$ cat config.mk
export PLATFORM = asap7
export DESIGN_NAME = tick_generator_flat
export DESIGN_NICKNAME = d
export VERILOG_FILES = /design/src/rtl/tick_gen_pkg.sv /design/src/rtl/tick_generator_if.sv /design/src/rtl/tick_channel.sv /design/src/rtl/tick_generator.sv /design/src/flat_wrapper.sv
export SDC_FILE = /design/constraint.sdc
export NUM_CORES = 1
export LEC_CHECK = 0
export ABC_AREA = 0
export BUFFER_PORTS_ARGS = -buffer_cell BUFx2_ASAP7_75t_R
export CORE_MARGIN = 0.75
export CORE_UTILIZATION = 25
export CORNER = TC
export CTS_BUF_LIST = BUFx4_ASAP7_75t_R BUFx8_ASAP7_75t_R
export CTS_CLUSTER_SIZE = 16
export DETAILED_ROUTE_END_ITERATION = 6
export SLEW_MARGIN = 20
export SYNTH_ARGS = -nofsm -noshare
export SYNTH_HDL_FRONTEND = slang
export SYNTH_HIERARCHICAL = 1
export SYNTH_MINIMUM_KEEP_SIZE = 0
export SYNTH_SLANG_ARGS = --single-unit
$ cat constraint.sdc
# times in ps, capacitances in fF
create_clock -name clk -period 550 [get_ports clk]
set_input_delay 55 -clock clk [delete_from_list [all_inputs] [get_ports clk]]
set_output_delay 55 -clock clk [all_outputs]
set_load 3 [all_outputs]
$ cat src/rtl/tick_gen_pkg.sv
// Shared constants and helpers for the multi-channel tick generator.
package tick_gen_pkg;

   // Board-level default: one tick per second from a 300 MHz clock.
   localparam int unsigned TICK_DEFAULT_PERIOD = 300_000_000;

   function automatic int CH_IDX_W(input int ch);
      return (ch > 1) ? $clog2(ch) : 1;
   endfunction

endpackage

$ cat src/rtl/tick_generator_if.sv
// Control/status bundle between the tick generator and its consumer.
interface tick_generator_if import tick_gen_pkg::*; #(
   parameter int CHANNELS = 4,
   parameter int WIDTH    = 32
);
   logic [CHANNELS-1:0]            enable;
   logic [CHANNELS-1:0]            oneshot;
   logic                           load;
   logic [CH_IDX_W(CHANNELS)-1:0]  load_ch;
   logic [WIDTH-1:0]               load_period;
   logic [CHANNELS-1:0]            tick;
   logic [CHANNELS-1:0]            busy;

   modport master (output enable, oneshot, load, load_ch, load_period,
                   input  tick, busy);
   modport slave  (input  enable, oneshot, load, load_ch, load_period,
                   output tick, busy);
endinterface

$ cat src/rtl/tick_channel.sv
// One programmable tick channel: period register, counter and one-shot arm flag.
module tick_channel #(
   parameter int               WIDTH          = 32,
   parameter logic [WIDTH-1:0] DEFAULT_PERIOD = WIDTH'(tick_gen_pkg::TICK_DEFAULT_PERIOD)
) (
   input  logic             clk,
   input  logic             reset,
   input  logic             enable,
   input  logic             oneshot,
   input  logic             load_hit,
   input  logic [WIDTH-1:0] load_period,
   output logic             tick,
   output logic             busy
);
   logic [WIDTH-1:0] per;
   logic [WIDTH-1:0] cnt;
   logic             armed;

   // Priority: reset, then load, then enable-low re-arm, then counting.
   always_ff @(posedge clk) begin
      if (!reset) begin
         per   <= DEFAULT_PERIOD;
         cnt   <= '0;
         armed <= 1'b1;
         tick  <= 1'b0;
      end else if (load_hit) begin
         per   <= load_period;
         cnt   <= '0;
         armed <= 1'b1;
         tick  <= 1'b0;
      end else if (!enable) begin
         cnt   <= '0;
         armed <= 1'b1;
         tick  <= 1'b0;
      end else if (!armed || per == '0) begin
         cnt   <= '0;
         tick  <= 1'b0;
      end else if (cnt == per - WIDTH'(1)) begin
         cnt   <= '0;
         tick  <= 1'b1;
         if (oneshot) armed <= 1'b0;
      end else begin
         cnt   <= cnt + WIDTH'(1);
         tick  <= 1'b0;
      end
   end

   assign busy = enable && armed && (per != '0);

endmodule

$ cat src/rtl/tick_generator.sv
// CHANNELS independent clock-enable tick sources with a shared period-load port.
module tick_generator import tick_gen_pkg::*; #(
   parameter int               CHANNELS       = 4,
   parameter int               WIDTH          = 32,
   parameter logic [WIDTH-1:0] DEFAULT_PERIOD = WIDTH'(TICK_DEFAULT_PERIOD)
) (
   input  logic       clk,
   input  logic       reset,
   tick_generator_if.slave bus
);
   logic [CHANNELS-1:0] load_hit;

   // Out-of-range channel indices match no instance and are dropped.
   for (genvar i = 0; i < CHANNELS; i++) begin : g_ch
      assign load_hit[i] = bus.load && (int'(bus.load_ch) == i);

      tick_channel #(
         .WIDTH          (WIDTH),
         .DEFAULT_PERIOD (DEFAULT_PERIOD)
      ) u_ch (
         .clk         (clk),
         .reset       (reset),
         .enable      (bus.enable[i]),
         .oneshot     (bus.oneshot[i]),
         .load_hit    (load_hit[i]),
         .load_period (bus.load_period),
         .tick        (bus.tick[i]),
         .busy        (bus.busy[i])
      );
   end

endmodule

$ cat src/flat_wrapper.sv
// flat-port wrapper written by rule: the top's interface ports become plain ports
module tick_generator_flat import tick_gen_pkg::*;
#(
   parameter int               CHANNELS       = 4,
   parameter int               WIDTH          = 32,
   parameter logic [WIDTH-1:0] DEFAULT_PERIOD = WIDTH'(TICK_DEFAULT_PERIOD)
)
  (clk, reset, bus_enable, bus_oneshot, bus_load, bus_load_ch, bus_load_period, bus_tick, bus_busy);
  tick_generator_if #(.CHANNELS(CHANNELS), .WIDTH(WIDTH)) bus_i ();
  input  logic clk;
  input  logic reset;
  input wire logic [$bits(bus_i.enable)-1:0] bus_enable;
  input wire logic [$bits(bus_i.oneshot)-1:0] bus_oneshot;
  input wire logic [$bits(bus_i.load)-1:0] bus_load;
  input wire logic [$bits(bus_i.load_ch)-1:0] bus_load_ch;
  input wire logic [$bits(bus_i.load_period)-1:0] bus_load_period;
  output wire logic [$bits(bus_i.tick)-1:0] bus_tick;
  output wire logic [$bits(bus_i.busy)-1:0] bus_busy;
  assign bus_i.enable = bus_enable;
  assign bus_i.oneshot = bus_oneshot;
  assign bus_i.load = bus_load;
  assign bus_i.load_ch = bus_load_ch;
  assign bus_i.load_period = bus_load_period;
  assign bus_tick = bus_i.tick;
  assign bus_busy = bus_i.busy;
  tick_generator #(.CHANNELS(CHANNELS), .WIDTH(WIDTH), .DEFAULT_PERIOD(DEFAULT_PERIOD)) u_core (.clk(clk), .reset(reset), .bus(bus_i));
endmodule
$ cat asap7_excerpts/config.mk
# Some lines of asap7/config.mk
# The design's config.mk overrides what is set with ?=.
export DONT_USE_CELLS          = *x1p*_ASAP7* *xp*_ASAP7*
export DONT_USE_CELLS          += SDF* ICG*
export PLACE_DENSITY ?= 0.60
export MIN_ROUTING_LAYER       ?= M2
export MIN_CLK_ROUTING_LAYER   ?= M4
export MAX_ROUTING_LAYER       ?= M7
$ cat asap7_excerpts/tech.lef
# Some lines of asap7/lef/asap7_tech_1x_201209.lef
LAYER M1
  TYPE ROUTING ;
  DIRECTION VERTICAL ;
  PITCH 0.036 ;
  WIDTH 0.018 ;
END M1
LAYER M2
  TYPE ROUTING ;
  DIRECTION HORIZONTAL ;
  WIDTH 0.018 ;
  PITCH 0.045 0.036 ;
END M2
LAYER M3
  TYPE ROUTING ;
  DIRECTION VERTICAL ;
  PITCH 0.036 ;
  WIDTH 0.018 ;
END M3
LAYER M4
  TYPE ROUTING ;
  DIRECTION HORIZONTAL ;
  PITCH 0.048 ;
  WIDTH 0.024 ;
END M4
LAYER M5
  TYPE ROUTING ;
  DIRECTION VERTICAL ;
  PITCH 0.048 ;
  WIDTH 0.024 ;
END M5
LAYER M6
  TYPE ROUTING ;
  DIRECTION HORIZONTAL ;
  PITCH 0.064 ;
  WIDTH 0.032 ;
END M6
LAYER M7
  TYPE ROUTING ;
  DIRECTION VERTICAL ;
  PITCH 0.064 ;
  WIDTH 0.032 ;
  TYPE ROUTING ;
  DIRECTION VERTICAL ;
END M7
# Some lines of asap7/lef/asap7sc7p5t_28_R_1x_220121a.lef
SITE asap7sc7p5t
  CLASS CORE ;
  SIZE 0.054 BY 0.270 ;
END asap7sc7p5t
$ cat asap7_excerpts/setRC.tcl
# Some lines of asap7/setRC.tcl
# Resistance in kohm and capacitance in fF, per um of wire. Final timing uses extracted values instead.
set_layer_rc -layer M2 -resistance 4.62311E-02 -capacitance 1.84542E-01
set_layer_rc -layer M3 -resistance 3.63251E-02 -capacitance 1.53955E-01
set_layer_rc -layer M4 -resistance 2.03083E-02 -capacitance 1.89434E-01
set_layer_rc -layer M5 -resistance 1.93005E-02 -capacitance 1.71593E-01
set_layer_rc -layer M6 -resistance 1.18619E-02 -capacitance 1.76146E-01
set_layer_rc -layer M7 -resistance 1.25311E-02 -capacitance 1.47030E-01
set_wire_rc -signal -resistance 3.23151E-02 -capacitance 1.73323E-01
set_wire_rc -clock -resistance 5.13971E-02 -capacitance 1.44549E-01
$ cat asap7_excerpts/cells.lib
/* An excerpt, not the whole library; the values are those that the flow read. Cells: for some kinds
   of gate, the type with the most instances after synthesis of the first run. Some cells of the
   worst setup path after layout of the first run are included. Delay tables are given for some arcs
   of that path, cut to the rows and columns near its slews and loads. Of an arc's conditions, only
   those that set its delay on the path are kept. Units and nominal conditions, the same in each
   file, are given once. Other cells, attributes and tables are omitted. */
/* asap7/lib/NLDM/asap7sc7p5t_INVBUF_RVT_TT_nldm_220122.lib.gz */
library (asap7sc7p5t_INVBUF_RVT_TT_nldm_211120) {
  delay_model : table_lookup;
  capacitive_load_unit (1,ff);
  leakage_power_unit : "1pW";
  time_unit : "1ps";
  voltage_unit : "1V";
  nom_temperature : 25;
  nom_voltage : 0.7;
  operating_conditions (PVT_0P7V_25C) {
    process : 1;
    temperature : 25;
    voltage : 0.7;
  }
  lu_table_template (delay_template_7x7_x1) {
    variable_1 : input_net_transition;
    variable_2 : total_output_net_capacitance;
  }
  cell (BUFx6f_ASAP7_75t_R) {
    area : 0.1458;
    pin (Y) {
      direction : output;
      function : "A";
      timing () {
        related_pin : "A";
        timing_sense : positive_unate;
        timing_type : combinational;
        cell_fall (delay_template_7x7_x1) {
          index_1 ("20, 40, 80");
          index_2 ("11.52, 23.04, 46.08");
          values ( \
            "27.2467, 33.9522, 46.7578", \
            "33.501, 40.2615, 53.0502", \
            "42.1747, 49.1103, 61.9839" \
          );
        }
      }
    }
    pin (A) {
      direction : input;
      capacitance : 1.20287;
      rise_capacitance : 1.20169;
      fall_capacitance : 1.20287;
    }
  }
}
/* asap7/lib/NLDM/asap7sc7p5t_OA_RVT_TT_nldm_211120.lib.gz */
library (asap7sc7p5t_OA_RVT_TT_nldm_211120) {
  cell (OA211x2_ASAP7_75t_R) {
    area : 0.11664;
    leakage_power () {
      value : 158.446;
    }
    pin (Y) {
      direction : output;
      function : "(A1 * B * C) + (A2 * B * C)";
    }
    pin (A1) {
      direction : input;
      capacitance : 0.488092;
      rise_capacitance : 0.483123;
      fall_capacitance : 0.488092;
    }
    pin (A2) {
      direction : input;
      capacitance : 0.516908;
      rise_capacitance : 0.516651;
      fall_capacitance : 0.516908;
    }
    pin (B) {
      direction : input;
      capacitance : 0.393812;
      rise_capacitance : 0.393812;
      fall_capacitance : 0.387549;
    }
    pin (C) {
      direction : input;
      capacitance : 0.404454;
      rise_capacitance : 0.404454;
      fall_capacitance : 0.395856;
    }
  }
}
/* asap7/lib/NLDM/asap7sc7p5t_SEQ_RVT_TT_nldm_220123.lib */
library (asap7sc7p5t_SEQ_RVT_TT_nldm_220123) {
  lu_table_template (delay_template_7x7) {
    variable_1 : input_net_transition;
    variable_2 : total_output_net_capacitance;
  }
  cell (DFFHQNx1_ASAP7_75t_R) {
    area : 0.2916;
    leakage_power () {
      value : 229.737;
    }
    pin (QN) {
      direction : output;
      function : "IQN";
      timing () {
        related_pin : "CLK";
        timing_sense : non_unate;
        timing_type : rising_edge;
        cell_rise (delay_template_7x7) {
          index_1 ("10, 20");
          index_2 ("2.88, 5.76");
          values ( \
            "61.4278, 74.7336", \
            "64.6866, 77.9935" \
          );
        }
      }
    }
    pin (CLK) {
      direction : input;
      capacitance : 0.474736;
      rise_capacitance : 0.474467;
      fall_capacitance : 0.474736;
    }
    pin (D) {
      direction : input;
      capacitance : 0.558822;
      rise_capacitance : 0.558822;
      fall_capacitance : 0.555706;
    }
    ff (IQN,IQNN) {
      clocked_on : "CLK";
      next_state : "!D";
    }
  }
}
/* asap7/lib/NLDM/asap7sc7p5t_SIMPLE_RVT_TT_nldm_211120.lib.gz */
library (asap7sc7p5t_SIMPLE_RVT_TT_nldm_211120) {
  lu_table_template (delay_template_7x7_x1) {
    variable_1 : input_net_transition;
    variable_2 : total_output_net_capacitance;
  }
  cell (AND3x1_ASAP7_75t_R) {
    area : 0.08748;
    pin (Y) {
      direction : output;
      function : "(A * B * C)";
      timing () {
        related_pin : "C";
        timing_sense : positive_unate;
        timing_type : combinational;
        cell_fall (delay_template_7x7_x1) {
          index_1 ("20, 40, 80");
          index_2 ("0.72, 1.44");
          values ( \
            "20.4921, 23.1757", \
            "25.9776, 28.7748", \
            "33.5416, 36.483" \
          );
        }
      }
    }
    pin (A) {
      direction : input;
      capacitance : 0.589755;
      rise_capacitance : 0.589102;
      fall_capacitance : 0.589755;
    }
    pin (B) {
      direction : input;
      capacitance : 0.553015;
      rise_capacitance : 0.553015;
      fall_capacitance : 0.541101;
    }
    pin (C) {
      direction : input;
      capacitance : 0.55229;
      rise_capacitance : 0.55229;
      fall_capacitance : 0.539277;
    }
  }
  cell (AND4x1_ASAP7_75t_R) {
    area : 0.10206;
    leakage_power () {
      value : 92.1278;
    }
    pin (Y) {
      direction : output;
      function : "(A * B * C * D)";
    }
    pin (A) {
      direction : input;
      capacitance : 0.59462;
      rise_capacitance : 0.593463;
      fall_capacitance : 0.59462;
    }
    pin (B) {
      direction : input;
      capacitance : 0.552521;
      rise_capacitance : 0.552521;
      fall_capacitance : 0.541169;
    }
    pin (C) {
      direction : input;
      capacitance : 0.549304;
      rise_capacitance : 0.549304;
      fall_capacitance : 0.53609;
    }
    pin (D) {
      direction : input;
      capacitance : 0.567779;
      rise_capacitance : 0.567779;
      fall_capacitance : 0.554802;
    }
  }
  cell (AND5x1_ASAP7_75t_R) {
    area : 0.11664;
    pin (Y) {
      direction : output;
      function : "(A * B * C * D * E)";
      timing () {
        related_pin : "A";
        timing_sense : positive_unate;
        timing_type : combinational;
        cell_rise (delay_template_7x7_x1) {
          index_1 ("20, 40, 80");
          index_2 ("5.76, 11.52, 23.04");
          values ( \
            "58.4816, 82.0331, 127.709", \
            "63.8205, 87.3879, 133.071", \
            "71.99, 95.6801, 141.429" \
          );
        }
      }
    }
    pin (A) {
      direction : input;
      capacitance : 0.515454;
      rise_capacitance : 0.513543;
      fall_capacitance : 0.515454;
    }
    pin (B) {
      direction : input;
      capacitance : 0.467662;
      rise_capacitance : 0.467662;
      fall_capacitance : 0.45698;
    }
    pin (C) {
      direction : input;
      capacitance : 0.466734;
      rise_capacitance : 0.466734;
      fall_capacitance : 0.454886;
    }
    pin (D) {
      direction : input;
      capacitance : 0.468173;
      rise_capacitance : 0.468173;
      fall_capacitance : 0.455267;
    }
    pin (E) {
      direction : input;
      capacitance : 0.505024;
      rise_capacitance : 0.505024;
      fall_capacitance : 0.491115;
    }
  }
  cell (NAND2x1_ASAP7_75t_R) {
    area : 0.08748;
    leakage_power () {
      value : 91.2355;
    }
    pin (Y) {
      direction : output;
      function : "(!A) + (!B)";
    }
    pin (A) {
      direction : input;
      capacitance : 0.990183;
      rise_capacitance : 0.990183;
      fall_capacitance : 0.953971;
    }
    pin (B) {
      direction : input;
      capacitance : 0.990331;
      rise_capacitance : 0.988843;
      fall_capacitance : 0.990331;
    }
  }
  cell (OR4x1_ASAP7_75t_R) {
    area : 0.10206;
    pin (Y) {
      direction : output;
      function : "(A) + (B) + (C) + (D)";
      timing () {
        related_pin : "D";
        timing_sense : positive_unate;
        timing_type : combinational;
        cell_fall (delay_template_7x7_x1) {
          index_1 ("5, 10, 20, 40");
          index_2 ("0.72, 1.44");
          values ( \
            "36.674, 40.7448", \
            "37.6846, 41.7428", \
            "39.549, 43.6281", \
            "42.9612, 47.0284" \
          );
        }
      }
    }
    pin (A) {
      direction : input;
      capacitance : 0.596175;
      rise_capacitance : 0.596175;
      fall_capacitance : 0.592498;
    }
    pin (B) {
      direction : input;
      capacitance : 0.551855;
      rise_capacitance : 0.541074;
      fall_capacitance : 0.551855;
    }
    pin (C) {
      direction : input;
      capacitance : 0.547777;
      rise_capacitance : 0.537029;
      fall_capacitance : 0.547777;
    }
    pin (D) {
      direction : input;
      capacitance : 0.567232;
      rise_capacitance : 0.554792;
      fall_capacitance : 0.567232;
    }
  }
  cell (OR5x1_ASAP7_75t_R) {
    area : 0.11664;
    pin (Y) {
      direction : output;
      function : "(A) + (B) + (C) + (D) + (E)";
      timing () {
        related_pin : "E";
        timing_sense : positive_unate;
        timing_type : combinational;
        cell_fall (delay_template_7x7_x1) {
          index_1 ("5, 10, 20");
          index_2 ("5.76, 11.52");
          values ( \
            "69.0952, 89.6148", \
            "70.1981, 90.7104", \
            "72.0801, 92.6114" \
          );
        }
      }
    }
    pin (A) {
      direction : input;
      capacitance : 0.516661;
      rise_capacitance : 0.516661;
      fall_capacitance : 0.515297;
    }
    pin (B) {
      direction : input;
      capacitance : 0.469667;
      rise_capacitance : 0.458156;
      fall_capacitance : 0.469667;
    }
    pin (C) {
      direction : input;
      capacitance : 0.468006;
      rise_capacitance : 0.456165;
      fall_capacitance : 0.468006;
    }
    pin (D) {
      direction : input;
      capacitance : 0.468636;
      rise_capacitance : 0.457041;
      fall_capacitance : 0.468636;
    }
    pin (E) {
      direction : input;
      capacitance : 0.505944;
      rise_capacitance : 0.493509;
      fall_capacitance : 0.505944;
    }
  }
  cell (XNOR2x2_ASAP7_75t_R) {
    area : 0.16038;
    leakage_power () {
      value : 236.537;
    }
    pin (Y) {
      direction : output;
      function : "(A * B) + (!A * !B)";
      timing () {
        related_pin : "A";
        timing_sense : negative_unate;
        timing_type : combinational;
        when : "!B";
        cell_fall (delay_template_7x7_x1) {
          index_1 ("40, 80");
          index_2 ("1.44, 2.88");
          values ( \
            "43.2003, 46.8208", \
            "49.7252, 53.332" \
          );
        }
      }
    }
    pin (A) {
      direction : input;
      capacitance : 0.972655;
      rise_capacitance : 0.968393;
      fall_capacitance : 0.972655;
    }
    pin (B) {
      direction : input;
      capacitance : 0.940348;
      rise_capacitance : 0.940348;
      fall_capacitance : 0.83577;
    }
  }
}
# == Word-level counts from Yosys, hierarchy flattened ==
# Index checks and enable logic that the tools add are counted.
# W data, S select, Z words.
# totals
register_bits,264
latchBits,0
ramBits,0
mem_bits_ro,0
in_bits,45
output_inout_bits,8
wordCells,89
memories,0
# op_classes
add_sub_neg,8
multipliers,0
div_mod_pow,0
order_cmp,0
eq_ne,7
shift,0
mux,4
bitwise_logic,9
reduce_logical,45
# op_table
operator,n
$add A32 B1 Y32 const B,4
$eq A32 B32 Y1,4
$logic_not A32 Y1,4
$reduce_bool A32 Y1,4
$sub A32 B1 Y32 const B,4
$reduce_or A5 Y1,4
$reduce_or A4 Y1,4
$logic_and A1 B1 Y1,12
$reduce_and A3 Y1,4
$reduce_or A3 Y1,4
$not A1 Y1,9
$eq A2 B2 Y1 const B,2
$logic_not A1 Y1,4
$logic_or A1 B1 Y1,4
$mux W1,4
$eq A2 B1 Y1 const B,1
$logic_not A2 Y1,1

# == Depth between registers and ports, before layout ==
# Gate-level depths: netlist of the first run.
# logic_depth
depth_word,4
ltp_mapped,11
depth_no_buf,8

# == Hierarchy ==
# The synthesis of the first run kept the hierarchy.
# modules_own_cells
module,n_inst,cells_each,area_per_inst_um2,seq_area_each_um2
tick_channel at u_core.g_ch[0].u_ch ...,3,429,57.168,19.246
tick_channel at u_core.g_ch[3].u_ch,1,456,59.880,19.246
tick_generator,1,6,0.510,0.000

# == Least setup slack after synthesis of the first run ==
# OpenSTA, ideal clock, no wires.
# synth_timing
path_kind,flip-flop to flip-flop
from,reg u_core.g_ch[0].u_ch.cnt[1]
to,reg u_core.g_ch[0].u_ch.cnt[31]
setup_ps,20.2
t_arrival_ps,456.8
required_ps,529.8
slack_ps,73.1
stages_incl_launch_ff,10
n_path_buf,1
synth_period_minus_slack_ps,476.9
cell_sequence,DFFHQNx1 -> OR5x1 -> OR4x1 -> BUFx3 -> OR4x1 -> OR3x1 -> OR4x1 -> OR5x1 -> XOR2x2 -> AND3x2
# synth_between
elab_chain_len,2
word_cells_on_any_way,3
cone_classes,add/sub: 1; eq/ne: 1; reduce/logical: 1
# synth_rtl
item,line_no,rtl
from (decl),tick_channel.sv:16,logic [WIDTH-1:0] cnt;
from (signal assigned),tick_channel.sv:43,cnt <= cnt + WIDTH'(1);
"parallel branches: the longest is 2 deep, another holds $add A32 B1 Y32",--,
# Several ways; the timed one is not identified.
# A chain may end at the register's enable or synchronous reset.

# == Final worst setup path of the first run ==
# layout_timing
from,reg u_core.g_ch[0].u_ch.per[0]
to,reg u_core.g_ch[0].u_ch.cnt[0]
# layout_between
elab_chain_len,3
word_cells_on_any_way,5
cone_classes,add/sub: 1; eq/ne: 1; reduce/logical: 3
# layout_rtl
item,line_no,rtl
from (decl),tick_channel.sv:15,logic [WIDTH-1:0] per;
from (signal assigned),tick_channel.sv:27,per <= load_period;
$sub A32 B1 Y32 or $logic_not A32 Y1 (tied branches),"tick_channel.sv:38, tick_channel.sv:35",
$eq A32 B32 Y1 or $logic_or A1 B1 Y1 (tied branches),"tick_channel.sv:38, tick_channel.sv:35",
$reduce_or A5 Y1 (no source line) *,--,
# Every way passes the cells marked *; elsewhere a longest branch is shown, timed or not.

# == The excerpt's cells in the synthesized netlist of the first run ==
# synth_cell_usage
cell,n,area_um2
DFFHQNx1,264,76.982
NAND2x1,209,18.283
XNOR2x2,149,23.897
AND4x1,140,14.288
AND3x1,117,10.235
OA211x2,94,10.964
OR4x1,41,4.184
OR5x1,36,4.199
AND5x1,33,3.849
types not in the excerpt (25),666,65.012
all cells,1749,231.895

# == Worst setup path after layout of the first run, arc by arc ==
# Loads are pin plus wire capacitance. Wire resistance can move a delay away from a plain table lookup.
# layout_launch
path_kind,flip-flop to flip-flop
launch_clock_arrival_ps,83.2
# layout_arcs
cell,arc,edge_in_out,wire_delay_in_ps,input_transition_ps,fanout,load_cap_fF,cell_delay_ps
DFFHQNx1,CLK->QN,rise->rise,0.0,14.3,6,4.65,70.9
AND5x1,A->Y,rise->rise,0.2,53.6,10,7.63,73.8
AND5x1,B->Y,rise->rise,0.8,78.4,6,4.73,67.5
XNOR2x2,A->Y,rise->fall,0.4,52.7,1,0.85,43.8
OR5x1,A->Y,fall->fall,0.1,10.1,1,0.88,38.6
OR4x1,D->Y,fall->fall,0.1,17.2,2,1.43,42.9
OR5x1,E->Y,fall->fall,0.2,19.3,10,7.92,79.1
BUFx6f,A->Y,fall->fall,0.2,67.9,24,17.06,40.7
AND3x1,C->Y,fall->fall,5.6,33.0,1,0.78,24.3
# layout_capture
t_arrival_ps,572.4
required_ps,629.2
slack_ps,56.7

==> metrics.txt, run 1 <==
fmax=2030 MHz; RSZ-0062 raised after global routing=no; global-route wire length before repair=8000 µm; Clock Path Buffers=3; ANT nets after route=0; dpl hpwl=3910 µm; Synth Register Bits=264; I/O pins=53; Skew-Pair Late Insertion Delay=84 ps; worst path arrival time=572 ps; TritonCTS clock tree=done; Avg WL per Cell=2.55 µm; worst vdd rail ir drop=1.45 mV; Max Cap Violations=0; Worst path top cell family by delay=simple AND/OR/NAND/NOR gates; Slew HR=0.329; critical path class=reg -> reg; Min Clock Period, post-route=493 ps; Total Routed Length=5270 µm; Critical Path Slowest Stage Cell=OR5x1; Buffers & Inverters on Critical Path=1; syn_nets=1794; critical path data required time=629 ps; drt drc=0; critical path launch point type=flip-flop; M3 usage=0.122; Pins Over Slew Limit=0; H-Tree Depth=2; die width=32.0 µm; Die Y=32.0 µm; Area Overhead vs Synth=6.86%; Final setup viols=0; post-synthesis cell area=232 µm²; # diodes=0; nets=1807; number of hold buffers added after CTS=0; Worst Hold Class=in -> reg; pwr dens=5160 nW/µm²; standard-cell row count=112; dominant synthesized flop cell=DFFHQNx1; Clock Skews=5.03 ps; Worst path max stage delay=79 ps; worst slew pin tran=215 ps; total gr overflow=0; GP Congestion=0.569; Initial DRC Count=500; CP endpoint kind=flip-flop; part of the cycle the worst path needs=0.897; worst hold slack=13.6 ps; Hold Fails Final Rpt=0; largest net degree at the start of global routing=66; M2 Use GR=0.143; Tot GR Track Use=0.0605; Clock Pin Slew Worst Setup and Hold Paths=14 ps; Via density=7.80; crit path max fanout=24; via count=16.1k; gr busiest metal=M2; Mapped Avg Cell Area=0.133 µm²; Core Area=919 µm²; DR pass1 iterations=6; Setup TNS=0 ps; input/output buffers=52; die area=1020 µm²; post_cts resized=0; Leak=226 nW; Cells after Synth=1749; proportion of layout cells with a drive suffix above 1=0.335; TritonCTS Sinks=264; Starting Density=0.252; Setup Buffers After CTS=0; count of cell types in the netlist=34; Ys Warns=37; CTS Buf Count=34; vias in the first global route=14.7k; post-synthesis sequential area ratio=0.332; Async S/R FF share, synth=0; Root Buffer=BUFx8; grt M4 use=0.0160; outcome=finished, final reports clean; critical path cell sequence=AND5x1, AND5x1, XNOR2x2, OR5x1, OR4x1, OR5x1, BUFx6f, AND3x1
## per-layer routing
metal  vias to the layer above  wire (µm)
M1                        6283          -
M3                         746       2590
M4                          93        374
M6                           0          0
M5                           2         98
M2                        8978       2210
M7                           -          0
## state kept, by name (all words and copies together) (netlist names)
signal                  count
u_core/g_ch.u_ch/cnt      128
u_core/g_ch.u_ch/armed      4
u_core/g_ch.u_ch/tick       4
u_core/g_ch.u_ch/per      128
## worst reg2reg max path, stage delays in order (launching register included)
cell and delay (ps):
DFFHQNx1 71, AND5x1 74, AND5x1 68, XNOR2x2 44, OR5x1 39, OR4x1 43
OR5x1 79, BUFx6f 41, AND3x1 30
## stage by stage
step	instance area (µm²)	util	total power, mW	worst slack (ps)	std cells
after global routing	248	0.270	1.31	47.4	2065
after CTS	248	0.269	1.28	62.2	2063
after detailed placement	239	0.260	0.794	65.0	2005
after floorplan	232	-	0.765	73.1	1749
after global placement	239	0.260	0.791	73.0	2005
final	248	0.270	1.28	56.7	2065
## synth_stat cells (all sizes together) (24+ instances only)
cell type | number | share of area
OR3 | 65 | 0.025
DFFHQN | 264 | 0.33
AND5 | 33 | 0.017
AO21 | 83 | 0.031
XNOR2 | 149 | 0.10
OR5 | 36 | 0.018
OA211 | 94 | 0.047
AND2 | 37 | 0.014
BUF | 103 | 0.033
OAI21 | 39 | 0.020
NAND2 | 209 | 0.079
NOR2 | 32 | 0.012
NAND3 | 24 | 0.017
AND4 | 140 | 0.062
OR2 | 73 | 0.028
AND3 | 124 | 0.047
XOR2 | 78 | 0.054
OR4 | 42 | 0.019
INV | 77 | 0.015
## cell usage in the layout (no fill, tap or decap), drive strengths merged, types with 14 or more instances in the layout
cell type / netlist / routed
AND2: 37 / 37
AND3: 124 / 124
AND4: 140 / 140
AND5: 33 / 33
AO21: 83 / 83
AOI21: 14 / 14
BUF: 103 / 130
DFFHQN: 264 / 264
INV: 77 / 85
NAND2: 209 / 209
NAND3: 24 / 24
NOR2: 32 / 32
OA211: 94 / 94
OAI21: 39 / 39
OR2: 73 / 73
OR3: 65 / 65
OR4: 42 / 42
OR5: 36 / 36
XNOR2: 149 / 149
XOR2: 78 / 78
## cells by family after synthesis
kind of cell / after synthesis / share of synthesized area
buffers and inverters: 180 / 0.0476
AND/OR/NAND/NOR: 820 / 0.339
XOR/XNOR: 227 / 0.157
flip-flops: 264 / 0.332
AO/OA/AOI/OAI: 258 / 0.124
## report_power, final
group / switching, mW / internal (mW) / total, mW
registers: 0.0235 / 0.588 / 0.612
clock network: 0.212 / 0.290 / 0.502
logic: 0.0819 / 0.0836 / 0.166
## area by class of cell
class                           instances  area, µm²
Fill cell                            3918        672
Inverter                               77       3.46
Tap cell                              281       8.19
Timing Repair Buffer                   80       6.53
Clock buffer                           50       8.24
Sequential cell                       264       77.0
Multi-Input combinational cell       1305        144
Clock inverter                          8      0.525
## path summary, 6_finish.rpt
path / cells past startpoint / end / slack [ps] / from
max: 8 / u_core/g_ch[0].u_ch/cnt[0] / 57 / u_core/g_ch[0].u_ch/per[0]
min: 2 / u_core/g_ch[0].u_ch/per[12] / 14 / bus_load_period[12]
max reg2reg: 8 / u_core/g_ch[0].u_ch/cnt[0] / 57 / u_core/g_ch[0].u_ch/per[0]
min reg2reg: 2 / u_core/g_ch[2].u_ch/armed / 70 / u_core/g_ch[2].u_ch/armed
(Power assumes the default switching activity.)
==> run 2: changes to the inputs <==
Settings changed: PLACE_DENSITY set to 0.39.
==> metrics.txt, run 2 (synthesized netlist as in run 1, its figures left out) <==
via count=15.8k (-1.6%); Post-Layout Cell Count=2072 (+0.34%); Setup TNS=0 ps (unchanged); Starting Density=0.252 (unchanged); worst hold slack=12.3 ps (-1.31 ps); worst path arrival time=440 ps (-132 ps); Worst Hold Class=in -> reg; I/O pins=53 (unchanged); placed instance count=2007 (+0.10%); ANT nets after route=0 (unchanged); Die Y=32.0 µm (unchanged); Clock Path Buffers=3 (unchanged); Final setup viols=0 (unchanged); worst slew pin tran=219 ps (+4.80 ps); Via density=7.65 (-1.9%); Clock Skews=5.58 ps (+0.542 ps); Skew-Pair Late Insertion Delay=85 ps (about the same); commonest non-fill, non-tap cells in the layout=264 x DFFHQNx1, 209 x NAND2x1, 149 x XNOR2x2; Worst path top cell family by delay=simple AND/OR/NAND/NOR gates; Avg WL per Cell=2.78 µm (+8.7%); H-Tree Depth=2 (unchanged); vias in the first global route=14.6k (-0.96%); Largest regs=u_core/g_ch.u_ch/cnt x128, u_core/g_ch.u_ch/per x128; Leak=227 nW (+0.50%); part of the cycle the worst path needs=0.900 (+0.00315); Pins Over Slew Limit=0 (unchanged); Buffers & Inverters on Critical Path=2 (+1); global-route wire length before repair=8470 µm (+5.9%); critical path class=reg -> out; outcome=finished, final reports clean; proportion of layout cells with a drive suffix above 1=0.337 (+0.00260); critical path data required time=495 ps (-134 ps); Initial DRC Count=458 (-8.4%); Core Area=919 µm² (unchanged); largest net degree at the start of global routing=66 (unchanged); standard-cell row count=112 (unchanged); Tot GR Track Use=0.0659 (+0.00542); post_cts resized=0 (unchanged); die area=1020 µm² (unchanged); drt drc=0 (unchanged); pwr dens=5350 nW/µm² (+3.6%); Worst path max stage delay=77 ps (-2 ps); Root Buffer=BUFx8; Critical Path Slowest Stage Cell=DFFHQNx1; TritonCTS clock tree=done; Area Overhead vs Synth=7.28%; Slew HR=0.314 (-0.0150); Setup Buffers After CTS=0 (unchanged); CTS Buf Count=37 (+8.8%); fmax=2020 MHz (-0.35%); die width=32.0 µm (unchanged); TritonCTS Sinks=264 (unchanged); crit path max fanout=15 (-38%); most common cell after layout, fill and taps aside=DFFHQNx1; critical path cell sequence=AND5x1, BUFx6f, AND3x1, AND4x1, AND4x1, NOR3x1, BUFx2; # diodes=0 (unchanged); GP Congestion=0.540 (-5.0%); fill count=4208 (+7.4%); input/output buffers=52 (unchanged); dpl hpwl=4290 µm (+9.7%); Total Routed Length=5750 µm (+9.1%); Min Clock Period, post-route=495 ps (+1.73 ps); RSZ-0062 raised after global routing=no; total gr overflow=0 (unchanged); Hold Fails Final Rpt=0 (unchanged); Clock Pin Slew Worst Setup and Hold Paths=15 ps (about the same); Max Cap Violations=0 (unchanged); nets=1810 (+0.17%); DR pass1 iterations=4 (-2); CP dominant cell by count=AND4x1; worst vdd rail ir drop=1.47 mV (+1.1%); critical path launch point type=flip-flop; number of hold buffers added after CTS=0 (unchanged); R2R setup slack=55 ps (-2 ps); CP endpoint kind=output pin
[run 2: cell types whose count changed in the layout (fill, tap and decap cells not counted)]
cell    previous run  this run
BUFx4              7        13
BUFx8             43        47
INVx3              4         1
BUFx3             23        25
BUFx6f             5         3
[run 2: layer usage]
| metal | global-route usage | wire, µm | vias up | share of wire |
|---|---|---|---|---|
| M7 | 0 | 0 | - | 0 |
| M6 | 0 | 0 | 0 | 0 |
| M5 | 0.0122 | 115 | 2 | 0.020 |
| M4 | 0.0124 | 255 | 90 | 0.044 |
| M3 | 0.131 | 2750 | 531 | 0.48 |
| M2 | 0.164 | 2630 | 8932 | 0.46 |
| M1 | - | - | 6293 | - |
[run 2: through the flow]
| step | worst slack, ps | total power [mW] | util | instance area [µm²] |
|---|---|---|---|---|
| after global routing | 36.3 | 1.37 | 0.271 | 249 |
| final | 55.0 | 1.33 | 0.271 | 249 |
| after floorplan | 73.1 | 0.765 | - | 232 |
| after detailed placement | 72.1 | 0.796 | 0.260 | 239 |
| after global placement | 68.6 | 0.796 | 0.260 | 239 |
| after CTS | 51.4 | 1.34 | 0.271 | 249 |
[run 2: cell type report]
| class | count | area, µm² | share of cell area |
|---|---|---|---|
| Multi-Input combinational cell | 1305 | 144 | 0.578 |
| Sequential cell | 264 | 77.0 | 0.309 |
| Clock buffer | 60 | 9.55 | 0.0384 |
| Inverter | 77 | 3.46 | 0.0139 |
| Tap cell | 281 | 8.19 | 0.0329 |
| Clock inverter | 5 | 0.306 | 0.00123 |
| Timing Repair Buffer | 80 | 6.42 | 0.0258 |
[run 2: power breakdown]
group	total, mW	internal (mW)	switching (mW)
Combinational	0.165	0.0835	0.0816
Sequential	0.613	0.589	0.0244
Clock	0.552	0.331	0.221
Total	1.33	1.00	0.327
[run 2: path summary, 6_finish.rpt]
kind,startpoint,cells after the start,to
setup / recovery,u_core/g_ch[1].u_ch/per[1],7,bus_busy[1]
hold / removal,bus_load_period[12],2,u_core/g_ch[2].u_ch/per[12]
setup reg to reg,u_core/g_ch[0].u_ch/per[1],9,u_core/g_ch[0].u_ch/cnt[8]
hold reg to reg,u_core/g_ch[0].u_ch/armed,2,u_core/g_ch[0].u_ch/armed
